<file path="src/rtl/bit_serial_pkg.sv">
// Shared types and sizing helpers for the bit-serial SHA-256 sequencer.
package bit_serial_pkg;

    typedef enum logic [1:0] {
        IDLE = 2'd0,
        RUN  = 2'd1,
        DONE = 2'd2
    } seq_state_t;

    localparam int W_WORD_DEF   = 32;
    localparam int N_ROUNDS_DEF = 64;
    localparam int N_LOAD_DEF   = 16;
    localparam int BCLK_DIV_DEF = 2;

    function automatic int bits_for(input int n);
        return (n > 1) ? $clog2(n) : 1;
    endfunction

endpackage

</file>
<file path="src/rtl/bclk_gen.sv">
// Bit-clock generator: divides clk by 2*BCLK_DIV and flags the falling toggle.
module bclk_gen
    import bit_serial_pkg::*;
#(
    parameter int BCLK_DIV = BCLK_DIV_DEF
) (
    input  logic clk,
    input  logic rst,
    input  logic en,
    input  logic hold,
    output logic bclk,
    output logic fall_strobe
);

    localparam int DW = bits_for(BCLK_DIV);
    localparam logic [DW-1:0] DIV_LAST = DW'(BCLK_DIV - 1);

    logic [DW-1:0] div_cnt;
    logic          tick;

    // Strobe is combinational so the sequencer advances on the same edge bclk falls.
    assign tick        = en && !hold && (div_cnt == DIV_LAST);
    assign fall_strobe = tick && bclk;

    always_ff @(posedge clk or posedge rst) begin
        if (rst) begin
            div_cnt <= '0;
            bclk    <= 1'b0;
        end else if (!en) begin
            div_cnt <= '0;
            bclk    <= 1'b0;
        end else if (!hold) begin
            if (div_cnt == DIV_LAST) begin
                div_cnt <= '0;
                bclk    <= ~bclk;
            end else begin
                div_cnt <= div_cnt + 1'b1;
            end
        end
    end

endmodule

</file>
<file path="src/rtl/bit_serial_seq.sv">
// Bit-serial SHA-256 sequencer: bit clock, bit index and round count with start/busy/done.
// Optional freeze input enabled by defining BIT_SERIAL_HOLD_EN.
//
// state | meaning
// IDLE  | bclk and counters held at 0, waiting for start
// RUN   | bclk running, counter/round advance on each bclk fall
// DONE  | one-cycle done pulse, then back to IDLE
module bit_serial_seq
    import bit_serial_pkg::*;
#(
    parameter int W_WORD   = W_WORD_DEF,
    parameter int N_ROUNDS = N_ROUNDS_DEF,
    parameter int N_LOAD   = N_LOAD_DEF,
    parameter int BCLK_DIV = BCLK_DIV_DEF
) (
    input  logic                          clk,
    input  logic                          rst,
    input  logic                          start,
    output logic                          busy,
    output logic                          done,
    output logic                          bclk,
    output logic [bits_for(W_WORD)-1:0]   counter,
    output logic [bits_for(N_ROUNDS)-1:0] round,
    output logic                          load_phase,
    output logic                          word_last
`ifdef BIT_SERIAL_HOLD_EN
    ,
    input  logic                          hold
`endif
);

    localparam int CW = bits_for(W_WORD);
    localparam int RW = bits_for(N_ROUNDS);
    localparam logic [CW-1:0] CNT_LAST = CW'(W_WORD - 1);
    localparam logic [RW-1:0] RND_LAST = RW'(N_ROUNDS - 1);

    seq_state_t state, state_nx;
    logic       hold_i;
    logic       fall_strobe;
    logic       cnt_last;
    logic       rnd_last;

`ifdef BIT_SERIAL_HOLD_EN
    assign hold_i = hold && (state == RUN);
`else
    assign hold_i = 1'b0;
`endif

    assign cnt_last = (counter == CNT_LAST);
    assign rnd_last = (round == RND_LAST);

    bclk_gen #(
        .BCLK_DIV (BCLK_DIV)
    ) u_bclk_gen (
        .clk         (clk),
        .rst         (rst),
        .en          (state == RUN),
        .hold        (hold_i),
        .bclk        (bclk),
        .fall_strobe (fall_strobe)
    );

    always_ff @(posedge clk or posedge rst) begin
        if (rst) begin
            state <= IDLE;
        end else begin
            state <= state_nx;
        end
    end

    always_comb begin
        state_nx = state;
        unique case (state)
            IDLE:    if (start) state_nx = RUN;
            RUN:     if (fall_strobe && cnt_last && rnd_last) state_nx = DONE;
            DONE:    state_nx = IDLE;
            default: state_nx = IDLE;
        endcase
    end

    always_comb begin
        busy       = (state == RUN);
        done       = (state == DONE);
        load_phase = (state != IDLE) && (int'(round) < N_LOAD);
        word_last  = (state != IDLE) && cnt_last;
    end

    // Counters move only on the bclk fall, so they are stable across every rise.
    always_ff @(posedge clk or posedge rst) begin
        if (rst) begin
            counter <= '0;
            round   <= '0;
        end else if (state != RUN) begin
            counter <= '0;
            round   <= '0;
        end else if (fall_strobe) begin
            if (cnt_last) begin
                counter <= '0;
                if (!rnd_last) begin
                    round <= round + 1'b1;
                end
            end else begin
                counter <= counter + 1'b1;
            end
        end
    end

endmodule

</file>
<file path="config.mk">
export PLATFORM = ihp-sg13g2
export DESIGN_NAME = bit_serial_seq
export DESIGN_NICKNAME = d
export VERILOG_FILES = /design/src/rtl/bit_serial_pkg.sv /design/src/rtl/bclk_gen.sv /design/src/rtl/bit_serial_seq.sv
export SDC_FILE = /design/constraint.sdc
export NUM_CORES = 1
export LEC_CHECK = 0
export ABC_AREA = 1
export BUFFER_PORTS_ARGS = -buffer_cell sg13g2_buf_2
export CAP_MARGIN = 15
export CORE_AREA = 24 24 90 93
export DETAILED_ROUTE_END_ITERATION = 8
export DIE_AREA = 0 0 114 117
export RECOVER_POWER = 25
export SYNTH_ARGS = -nofsm -noshare
export SYNTH_HDL_FRONTEND = slang
export SYNTH_SLANG_ARGS = --single-unit
</file>
<file path="constraint.sdc">
create_clock -name clk -period 1.4 [get_ports clk]
set_clock_uncertainty 0.15 [all_clocks]
set_input_delay 0.14 -clock clk [delete_from_list [all_inputs] [get_ports clk]]
set_output_delay 0.14 -clock clk [all_outputs]
set_load 0.005 [all_outputs]
</file>
==> run summary, run 1 <==
Status: finished, final reports clean
CP startpoint kind: flop
Synth area leader: dfrbpq_1
Die height: 117 um
Via count: 664
Total gr overflow: 0
TritonCTS Buffers: 5
Cell variety after synth: 17
Max-fanout violation count: 0
Port bufs: 18
Starting Density: 0.341
Number of synthesized register bits: 15
Max Fclk: 839 MHz
Switching pwr: 339 uW
Period utilization: 0.851
Area Overhead vs Synth: 15.6%
Final WS setup: 0.208 ns
Dpl ws: 0.248 ns
Top FF cell, synth: dfrbpq_1
Worst relative slew slack: 0.912
Seq/Total Area, Yosys: 0.509
Crit-path leading delay family: buffers and inverters
Crit path buf inv count: 2
CP Max Fanout: 7
# nets final: 130
Die area: 0.0133 mm2
Initial antenna violation count: 0
Seq pwr share: 0.634
Setup TNS: 0 ns
Mean Syn Cell Area: 14.4 um2
I/O Pins: 19
Starting DRT DRC Count: 54
CTS H-tree lvls: 2
Largest net degree at the start of global routing: 9
CP endpoint kind: output pin
VDD IR max: 4000 uV
Worst-Skew Late Latency: 0.18 ns
Critical path type: reg -> out
CP max-delay cell: nor2b_1
Tap cells: 0
Post-synthesis net count: 103
Mapped cell area: 0.00144 mm2
Yosys top cell area share: 0.509
R2R Setup Slk: 0.22 ns
Reg-to-Reg End: counter[3]
Lkg Pwr: 0.164 uW
Worst EP arrival: 0.90 ns
DRC Markers: 0
Hold Vio Cnt, Final: 0
Clock share of power: 0.127
FP Rows: 17
DR WL Metal3: 1180 um
HP Class: reg -> reg
RSZ-0062 raised after global routing: no
Worst hold stages: 1
Slowest stage delay, CP: 0.23 ns
Core area: 0.00423 mm2
DRT antenna net count: 0
Total global-route track usage: 0.0313
Minimum clock period: 1.19 ns
Int Power: 976 uW
N_diodes: 0
RR Startpoint: state[0]
Final Slew Violations: 0
Die width: 114 um
Vias in the first global route: 721
Sw Ratio: 0.258
Worst-path clk slew: 0.05 ns
DRT Pass-1 Iters: 4
Worst Hold End: u_bclk_gen.div_cnt
Hold path startpoint: u_bclk_gen.div_cnt
Final setup vio count: 0
Worst-case clock buffer depth: 2
Clk sinks: 15
Ys Warns: 1
Post-cts sizing count: 0
CTS tree: built
DR vias/cell: 5.27
Cells after Synth: 100
Main area contributors after synthesis: dfrbpq_1 51%, nand2_1 9.1%, nor2_1 7.0%, nand3_1 5.7%, nand2_2 5.3%
CP Cell Sequence: nor2b_1 -> buf_2 -> buf_2
Pwr Density: 789 mW/mm2
Worst Path Required: 1.11 ns
Most numerous cell in the Yosys netlist: nand2_1
Max cap viols: 0
Routed Metal2 length: 1400 um
RePlAce Congestion: 0.479
Final WL: 2600 um
Detail Placement HPWL: 2060 um
Slew @ Worst Pin: 0.222 ns
First-pass GRT wire length: 4400 um
Most used cell, CP: buf_2
Gate power share: 0.239
Synth cell count leaders: 18 x nand2_1, 15 x dfrbpq_1, 14 x nor2_1
Routed len/inst: 20.6 um
Reg2reg path depth: 4
Layout cell share with drive strength beyond 1: 0.286
DR WL Metal4: 12 um
CTS root buffer: buf_2
## final cells by class
type                            count  area [um2]
Sequential cell                    15         735
Fill cell                         282        2560
Clock inverter                      1        5.44
Multi-Input combinational cell     69         599
Timing Repair Buffer               22         203
Clock buffer                        5        45.4
Inverter                           14        79.8
## layout by cell type (no fill, tap or decap), drive strengths merged, types with 3 or more instances in the layout
| master | n |
|---|---|
| nand3 | 9 |
| inv | 15 |
| nor3 | 8 |
| a21oi | 4 |
| dfrbpq | 15 |
| buf | 26 |
| nor2b | 3 |
| nand2 | 25 |
| nor2 | 16 |
## worst max-delay path by stage
stage / endpoint / start / cells past startpoint
floorplan: round[4] / counter[0] / 8
global placement: counter[3] / state[0] / 4
detailed placement: counter[3] / state[0] / 4
CTS: busy / state[0] / 3
global route: counter[3] / state[0] / 4
finish: busy / state[0] / 3
## metal layers
layer | GRT usage | vias to the layer above | part of all wire
Metal5 | 0 | - | 0
Metal4 | 0 | 0 | 0.0046
Metal3 | 0.0543 | 5 | 0.45
Metal2 | 0.0726 | 279 | 0.54
Metal1 | - | 380 | -
## metrics by stage
stage / total power (uW) / cells / utilization / hold slack (ns) / area (um2)
2_1_floorplan: 1020 / 100 / - / 0.0928 / 1440
3_3_place_gp: 1160 / 119 / 0.379 / 0.129 / 1600
3_5_place_dp: 1160 / 119 / 0.379 / 0.122 / 1600
4_1_cts: 1330 / 126 / 0.395 / 0.136 / 1670
5_1_grt: 1410 / 126 / 0.395 / 0.156 / 1670
6_report: 1320 / 126 / 0.395 / 0.135 / 1670
## registers in the layout, summed over array words and instances (netlist names)
signal              cells
state                   2
counter                 5
round                   6
u_bclk_gen.div_cnt      1
u_bclk_gen.bclk         1
## logic make-up after synthesis
kind of cell / count (synthesis) / synth area share
DFF: 15 / 0.509
and+or+nand+nor: 62 / 0.366
AOI/OAI and AO/OA: 7 / 0.0490
buffers and inverters: 16 / 0.0755
## worst register-to-register path: cells and delay by family (launching register included)
family                 cells  stage delay, ns
buffers and inverters      2            0.33
and+or+nand+nor            2            0.36
DFF                        1            0.21
## timing repair
| action | 4_1_cts | 5_1_grt |
|---|---|---|
| hold buffers | 1 | 0 |
| setup buffers | 0 | 0 |
| hold endpoints to repair | 1 | 0 |
## power by group through the flow
stage                     Clock [uW]  Combinational, uW  Sequential (uW)
after floorplan                    0                187              833
after global placement             0                317              842
after detailed placement           0                319              846
after CTS                        171                324              836
after global routing             192                363              851
final                            167                314              834
Note: power is estimated with default switching activity, not from simulation.
==> run 2, diff against run 1 <==
--- a/config.mk
+++ b/config.mk
@@ -11,7 +11,9 @@
 export CORE_AREA = 24 24 90 93
 export DETAILED_ROUTE_END_ITERATION = 8
 export DIE_AREA = 0 0 114 117
+export PLACE_DENSITY = 0.59
 export RECOVER_POWER = 25
+export SKIP_LAST_GASP = 1
 export SYNTH_ARGS = -nofsm -noshare
 export SYNTH_HDL_FRONTEND = slang
 export SYNTH_SLANG_ARGS = --single-unit
==> run summary, run 2 (synthesis gave the netlist of run 1 again) <==
Worst-path clk slew: 0.05 ns (about the same)
Slowest stage delay, CP: 0.26 ns (was 0.23 ns)
Setup Fix Bufs, Post-CTS: 0 (unchanged)
VDD IR max: 6490 uV (was 4000 uV)
Most used cell, CP: buf_2 (unchanged)
Routed len/inst: 22.0 um (was 20.6 um)
Port bufs: 18 (unchanged)
Worst relative slew slack: 0.898 (was 0.912)
Area Overhead vs Synth: 16.1% (was 15.6%)
First-pass GRT wire length: 4570 um (was 4400 um)
CP max-delay cell: nor2b_1 (unchanged)
Final Slew Violations: 0 (unchanged)
Via count: 706 (was 664)
Worst-Skew Late Latency: 0.18 ns (about the same)
Most common cell after layout, fill and taps aside: buf_2 (unchanged)
CP endpoint kind: output pin (unchanged)
Final setup vio count: 0 (unchanged)
Final WL: 2800 um (was 2600 um)
N_diodes: 0 (unchanged)
Detail Placement HPWL: 2270 um (was 2060 um)
Hold Vio Cnt, Final: 0 (unchanged)
RePlAce Congestion: 0.463 (was 0.479)
I/O Pins: 19 (unchanged)
CTS H-tree lvls: 2 (unchanged)
RSZ-0062 raised after global routing: no (unchanged)
CP Max Fanout: 7 (unchanged)
DRT Pass-1 Iters: 4 (unchanged)
Lkg Pwr: 0.163 uW (was 0.164 uW)
Crit path buf inv count: 2 (unchanged)
Max Fclk: 816 MHz (was 839 MHz)
Initial antenna violation count: 0 (unchanged)
CTS root buffer: buf_2 (unchanged)
Tap cells: 0 (unchanged)
Max-fanout violation count: 0 (unchanged)
CP Cell Sequence: nor2b_1 -> buf_2 -> buf_2 (unchanged)
Largest net degree at the start of global routing: 8 (was 9)
Starting Density: 0.341 (unchanged)
DRT antenna net count: 0 (unchanged)
Largest regs: round x6, counter x5, state x2 (unchanged)
Clk sinks: 15 (unchanged)
CTS tree: built (unchanged)
Die area: 0.0133 mm2 (unchanged)
Core area: 0.00423 mm2 (unchanged)
Pwr Density: 793 mW/mm2 (was 789 mW/mm2)
Layout cell share with drive strength beyond 1: 0.283 (was 0.286)
CP startpoint kind: flop (unchanged)
Critical path type: reg -> out (unchanged)
Fin cells: 127 (was 126)
Minimum clock period: 1.23 ns (was 1.19 ns)
Max cap viols: 0 (unchanged)
Slew @ Worst Pin: 0.255 ns (was 0.222 ns)
Vias in the first global route: 721 (unchanged)
CTS Hold Bufs: 1 (unchanged)
Setup TNS: 0 ns (unchanged)
Die height: 117 um (unchanged)
Post-cts sizing count: 0 (unchanged)
Worst EP arrival: 0.94 ns (was 0.90 ns)
Total gr overflow: 0 (unchanged)
DR vias/cell: 5.56 (was 5.27)
Cell count after placement: 120 (was 119)
Period utilization: 0.876 (was 0.851)
FP Rows: 17 (unchanged)
Largest Register: round (unchanged)
DRC Markers: 0 (unchanged)
Worst-case clock buffer depth: 2 (unchanged)
Starting DRT DRC Count: 66 (was 54)
Total global-route track usage: 0.0325 (was 0.0313)
Most frequent cells in the layout: 24 x buf_2, 18 x nand2_1, 15 x dfrbpq_1 (unchanged)
Max FFs per register: 6 (unchanged)
HP Class: in -> async (was reg -> reg)
Crit-path leading delay family: buffers and inverters (unchanged)
Status: finished, final reports clean (unchanged)
# nets final: 131 (was 130)
TritonCTS Buffers: 5 (unchanged)
Die width: 114 um (unchanged)
Worst Path Required: 1.11 ns (about the same)
run 2: cell count changes in the layout (fill, tap and decap cells not counted):
| cell | change |
|---|---|
| buf_1 | +1 |
run 2: cell type report:
class                      count  area, um2
inverter                      14       79.8
clock buffer                   5       45.4
clock inverter                 1       5.44
timing repair buffer          23        210
sequential                    15        735
multi-input combinational     69        599
fill                         284       2550
run 2: routing by layer:
layer   vias to the layer above  global-route usage  routed length [um]
Metal5                        -                   0                   3
Metal3                       18              0.0504                1240
Metal2                      303              0.0826                1470
Metal1                      383                   -                   -
Metal4                        2                   0                  84
run 2: final timing paths:
path / end / from / slack, ns / cells after the start
max: busy / state[0] / 0.17 / 3
min: state[1] / rst / 0.13 / 2
max reg2reg: counter[4] / state[0] / 0.19 / 4
min reg2reg: u_bclk_gen.div_cnt / u_bclk_gen.div_cnt / 0.14 / 1
max in group asynchronous: counter[4] / rst / 0.74 / 3
min in group clk: u_bclk_gen.div_cnt / u_bclk_gen.div_cnt / 0.14 / 1
run 2: report_power, final:
part | internal, uW | switching (uW)
clock network | 72.7 | 99.8
registers | 754 | 84.7
logic | 150 | 166
total | 976 | 351
run 2: worst register-to-register path, stage delays in order (launching register included):
cell	delay (ns)
dfrbpq_1	0.21
nor2b_1	0.26
inv_1	0.17
buf_1	0.17
nor3_1	0.13
run 2: metrics by stage:
| step | utilization | area, um2 | hold slack [ns] | worst slack, ns | total power (uW) |
|---|---|---|---|---|---|
| global placement | 0.380 | 1610 | 0.121 | 0.209 | 1170 |
| global route | 0.396 | 1670 | 0.139 | 0.0366 | 1420 |
| CTS | 0.396 | 1670 | 0.134 | 0.152 | 1350 |
| floorplan | - | 1440 | 0.0928 | 0.425 | 1020 |
| finish | 0.396 | 1670 | 0.132 | 0.174 | 1330 |
| detailed placement | 0.380 | 1610 | 0.131 | 0.193 | 1170 |
==> run 3, diff against run 2 <==
--- a/config.mk
+++ b/config.mk
@@ -13,6 +13,7 @@
 export DIE_AREA = 0 0 114 117
 export PLACE_DENSITY = 0.59
 export RECOVER_POWER = 25
+export SETUP_SLACK_MARGIN = 0.5
 export SKIP_LAST_GASP = 1
 export SYNTH_ARGS = -nofsm -noshare
 export SYNTH_HDL_FRONTEND = slang
==> run summary, run 3 (synthesis gave the netlist of run 1 again) <==
Status: finished, final reports clean (unchanged)
Largest regs: round x6, counter x5, state x2 (unchanged)
Die width: 114 um (unchanged)
FP Rows: 17 (unchanged)
Tap cells: 0 (unchanged)
Worst Path Required: 1.32 ns (was 1.11 ns)
Area Overhead vs Synth: 46.7% (was 16.1%)
Final instance area: 0.00212 mm2 (was 0.00167 mm2)
N_diodes: 0 (unchanged)
Lkg Pwr: 0.142 uW (was 0.163 uW)
Initial antenna violation count: 0 (unchanged)
Worst EP arrival: 1.02 ns (was 0.94 ns)
Starting Density: 0.341 (unchanged)
CTS tree: built (unchanged)
Max-fanout violation count: 0 (unchanged)
Largest net degree at the start of global routing: 7 (was 8)
Clk sinks: 15 (unchanged)
# nets final: 157 (was 131)
DRT Pass-1 Iters: 4 (unchanged)
Slew @ Worst Pin: 0.173 ns (was 0.255 ns)
Max Fclk: 914 MHz (was 816 MHz)
Critical path type: reg -> reg (was reg -> out)
Via count: 819 (was 706)
DR vias/cell: 5.28 (was 5.56)
Final WS setup: 0.306 ns (was 0.174 ns)
Final setup vio count: 0 (unchanged)
Placement Cell Area: 0.00161 mm2 (about the same)
Hold Vio Cnt, Final: 0 (unchanged)
CTS root buffer: buf_2 (unchanged)
Max cap viols: 0 (unchanged)
CTS H-tree lvls: 2 (unchanged)
CP endpoint kind: flop (was output pin)
Port bufs: 18 (unchanged)
Final WL: 3480 um (was 2800 um)
VDD IR max: 4370 uV (was 6490 uV)
Fin Hold WS: 0.0235 ns (was 0.132 ns)
Die area: 0.0133 mm2 (unchanged)
Worst-case clock buffer depth: 2 (unchanged)
Minimum clock period: 1.09 ns (was 1.23 ns)
Pwr Density: 746 mW/mm2 (was 793 mW/mm2)
Detail Placement HPWL: 2320 um (was 2270 um)
TritonCTS Buffers: 5 (unchanged)
Dpl ws: 0.227 ns (was 0.193 ns)
CP startpoint kind: flop (unchanged)
Worst relative slew slack: 0.931 (was 0.898)
Layout cell share with drive strength beyond 1: 0.497 (was 0.283)
Most frequent cells in the layout: 26 x buf_2, 21 x buf_1, 15 x nand2_2 (was 24 x buf_2, 18 x nand2_1, 15 x dfrbpq_1)
Die height: 117 um (unchanged)
HP Class: in -> reg (was in -> async)
Setup TNS: 0 ns (unchanged)
Core area: 0.00423 mm2 (unchanged)
Worst-Skew Late Latency: 0.19 ns (was 0.18 ns)
Starting DRT DRC Count: 92 (was 66)
DRT antenna net count: 0 (unchanged)
Most common cell after layout, fill and taps aside: buf_2 (unchanged)
Final Slew Violations: 0 (unchanged)
Max FFs per register: 6 (unchanged)
Largest Register: round (unchanged)
Vias in the first global route: 826 (was 721)
CP Max Fanout: 5 (was 7)
Routed len/inst: 22.5 um (was 22.0 um)
RePlAce Congestion: 0.473 (was 0.463)
Total gr overflow: 0 (unchanged)
DRC Markers: 0 (unchanged)
I/O Pins: 19 (unchanged)
RSZ-0062 raised after global routing: yes (was no)
First-pass GRT wire length: 5440 um (was 4570 um)
Period utilization: 0.781 (was 0.876)
Total global-route track usage: 0.0383 (was 0.0325)
Worst-path clk slew: 0.05 ns (about the same)
run 3: final timing paths:
kind                          start            endpoint  slack (ns)  cells past startpoint
max reg2reg                round[2]            round[3]        0.31                      7
min in group asynchronous       rst  u_bclk_gen.div_cnt        0.13                      2
min reg2reg                round[2]            round[2]        0.17                      2
max                        round[2]            round[3]        0.31                      7
min                           start            state[1]        0.02                      3
max in group asynchronous       rst          counter[4]        0.72                      3
run 3: critical path: stages, from the launching register on:
cell,delay (ns)
dfrbpq_2,0.21
inv_1,0.07
nor3_2,0.11
nand3_1,0.12
nand2_2,0.09
nand2_2,0.12
nand2_1,0.06
nand2_1,0.05
run 3: what timing repair did:
item | 4_1_cts | 5_1_grt
endpoints found under the setup margin | 18 | 22
hold endpoints to repair | 1 | 0
pin swaps | 14 | 9
hold buffers | 1 | 0
resized for setup | 26 | 22
setup buffers | 21 | 5
run 3: per-stage QoR:
stage          cells  power, uW  utilization
3_3_place_gp     120       1170        0.382
6_report         155       1580        0.501
3_5_place_dp     120       1190        0.382
4_1_cts          150       1500        0.465
2_1_floorplan    100       1030            -
5_1_grt          155       1680        0.501
run 3: area by class of cell:
class	instances	area [um2]
Clock buffer	7	59.9
Clock inverter	1	5.44
Fill cell	271	2110
Inverter	14	98.0
Multi-Input combinational cell	69	662
Sequential cell	15	757
Timing Repair Buffer	49	533
run 3: layer usage:
layer	GRT usage	wire [um]
Metal5	0	0
Metal2	0.103	2050
Metal3	0.0524	1290
Metal4	0.00277	141
run 3: power by group:
group	switching (uW)	internal [uW]	total (uW)
sequential	71.5	777	849
combinational	263	273	536
clock	104	88.7	193
total	439	1140	1580
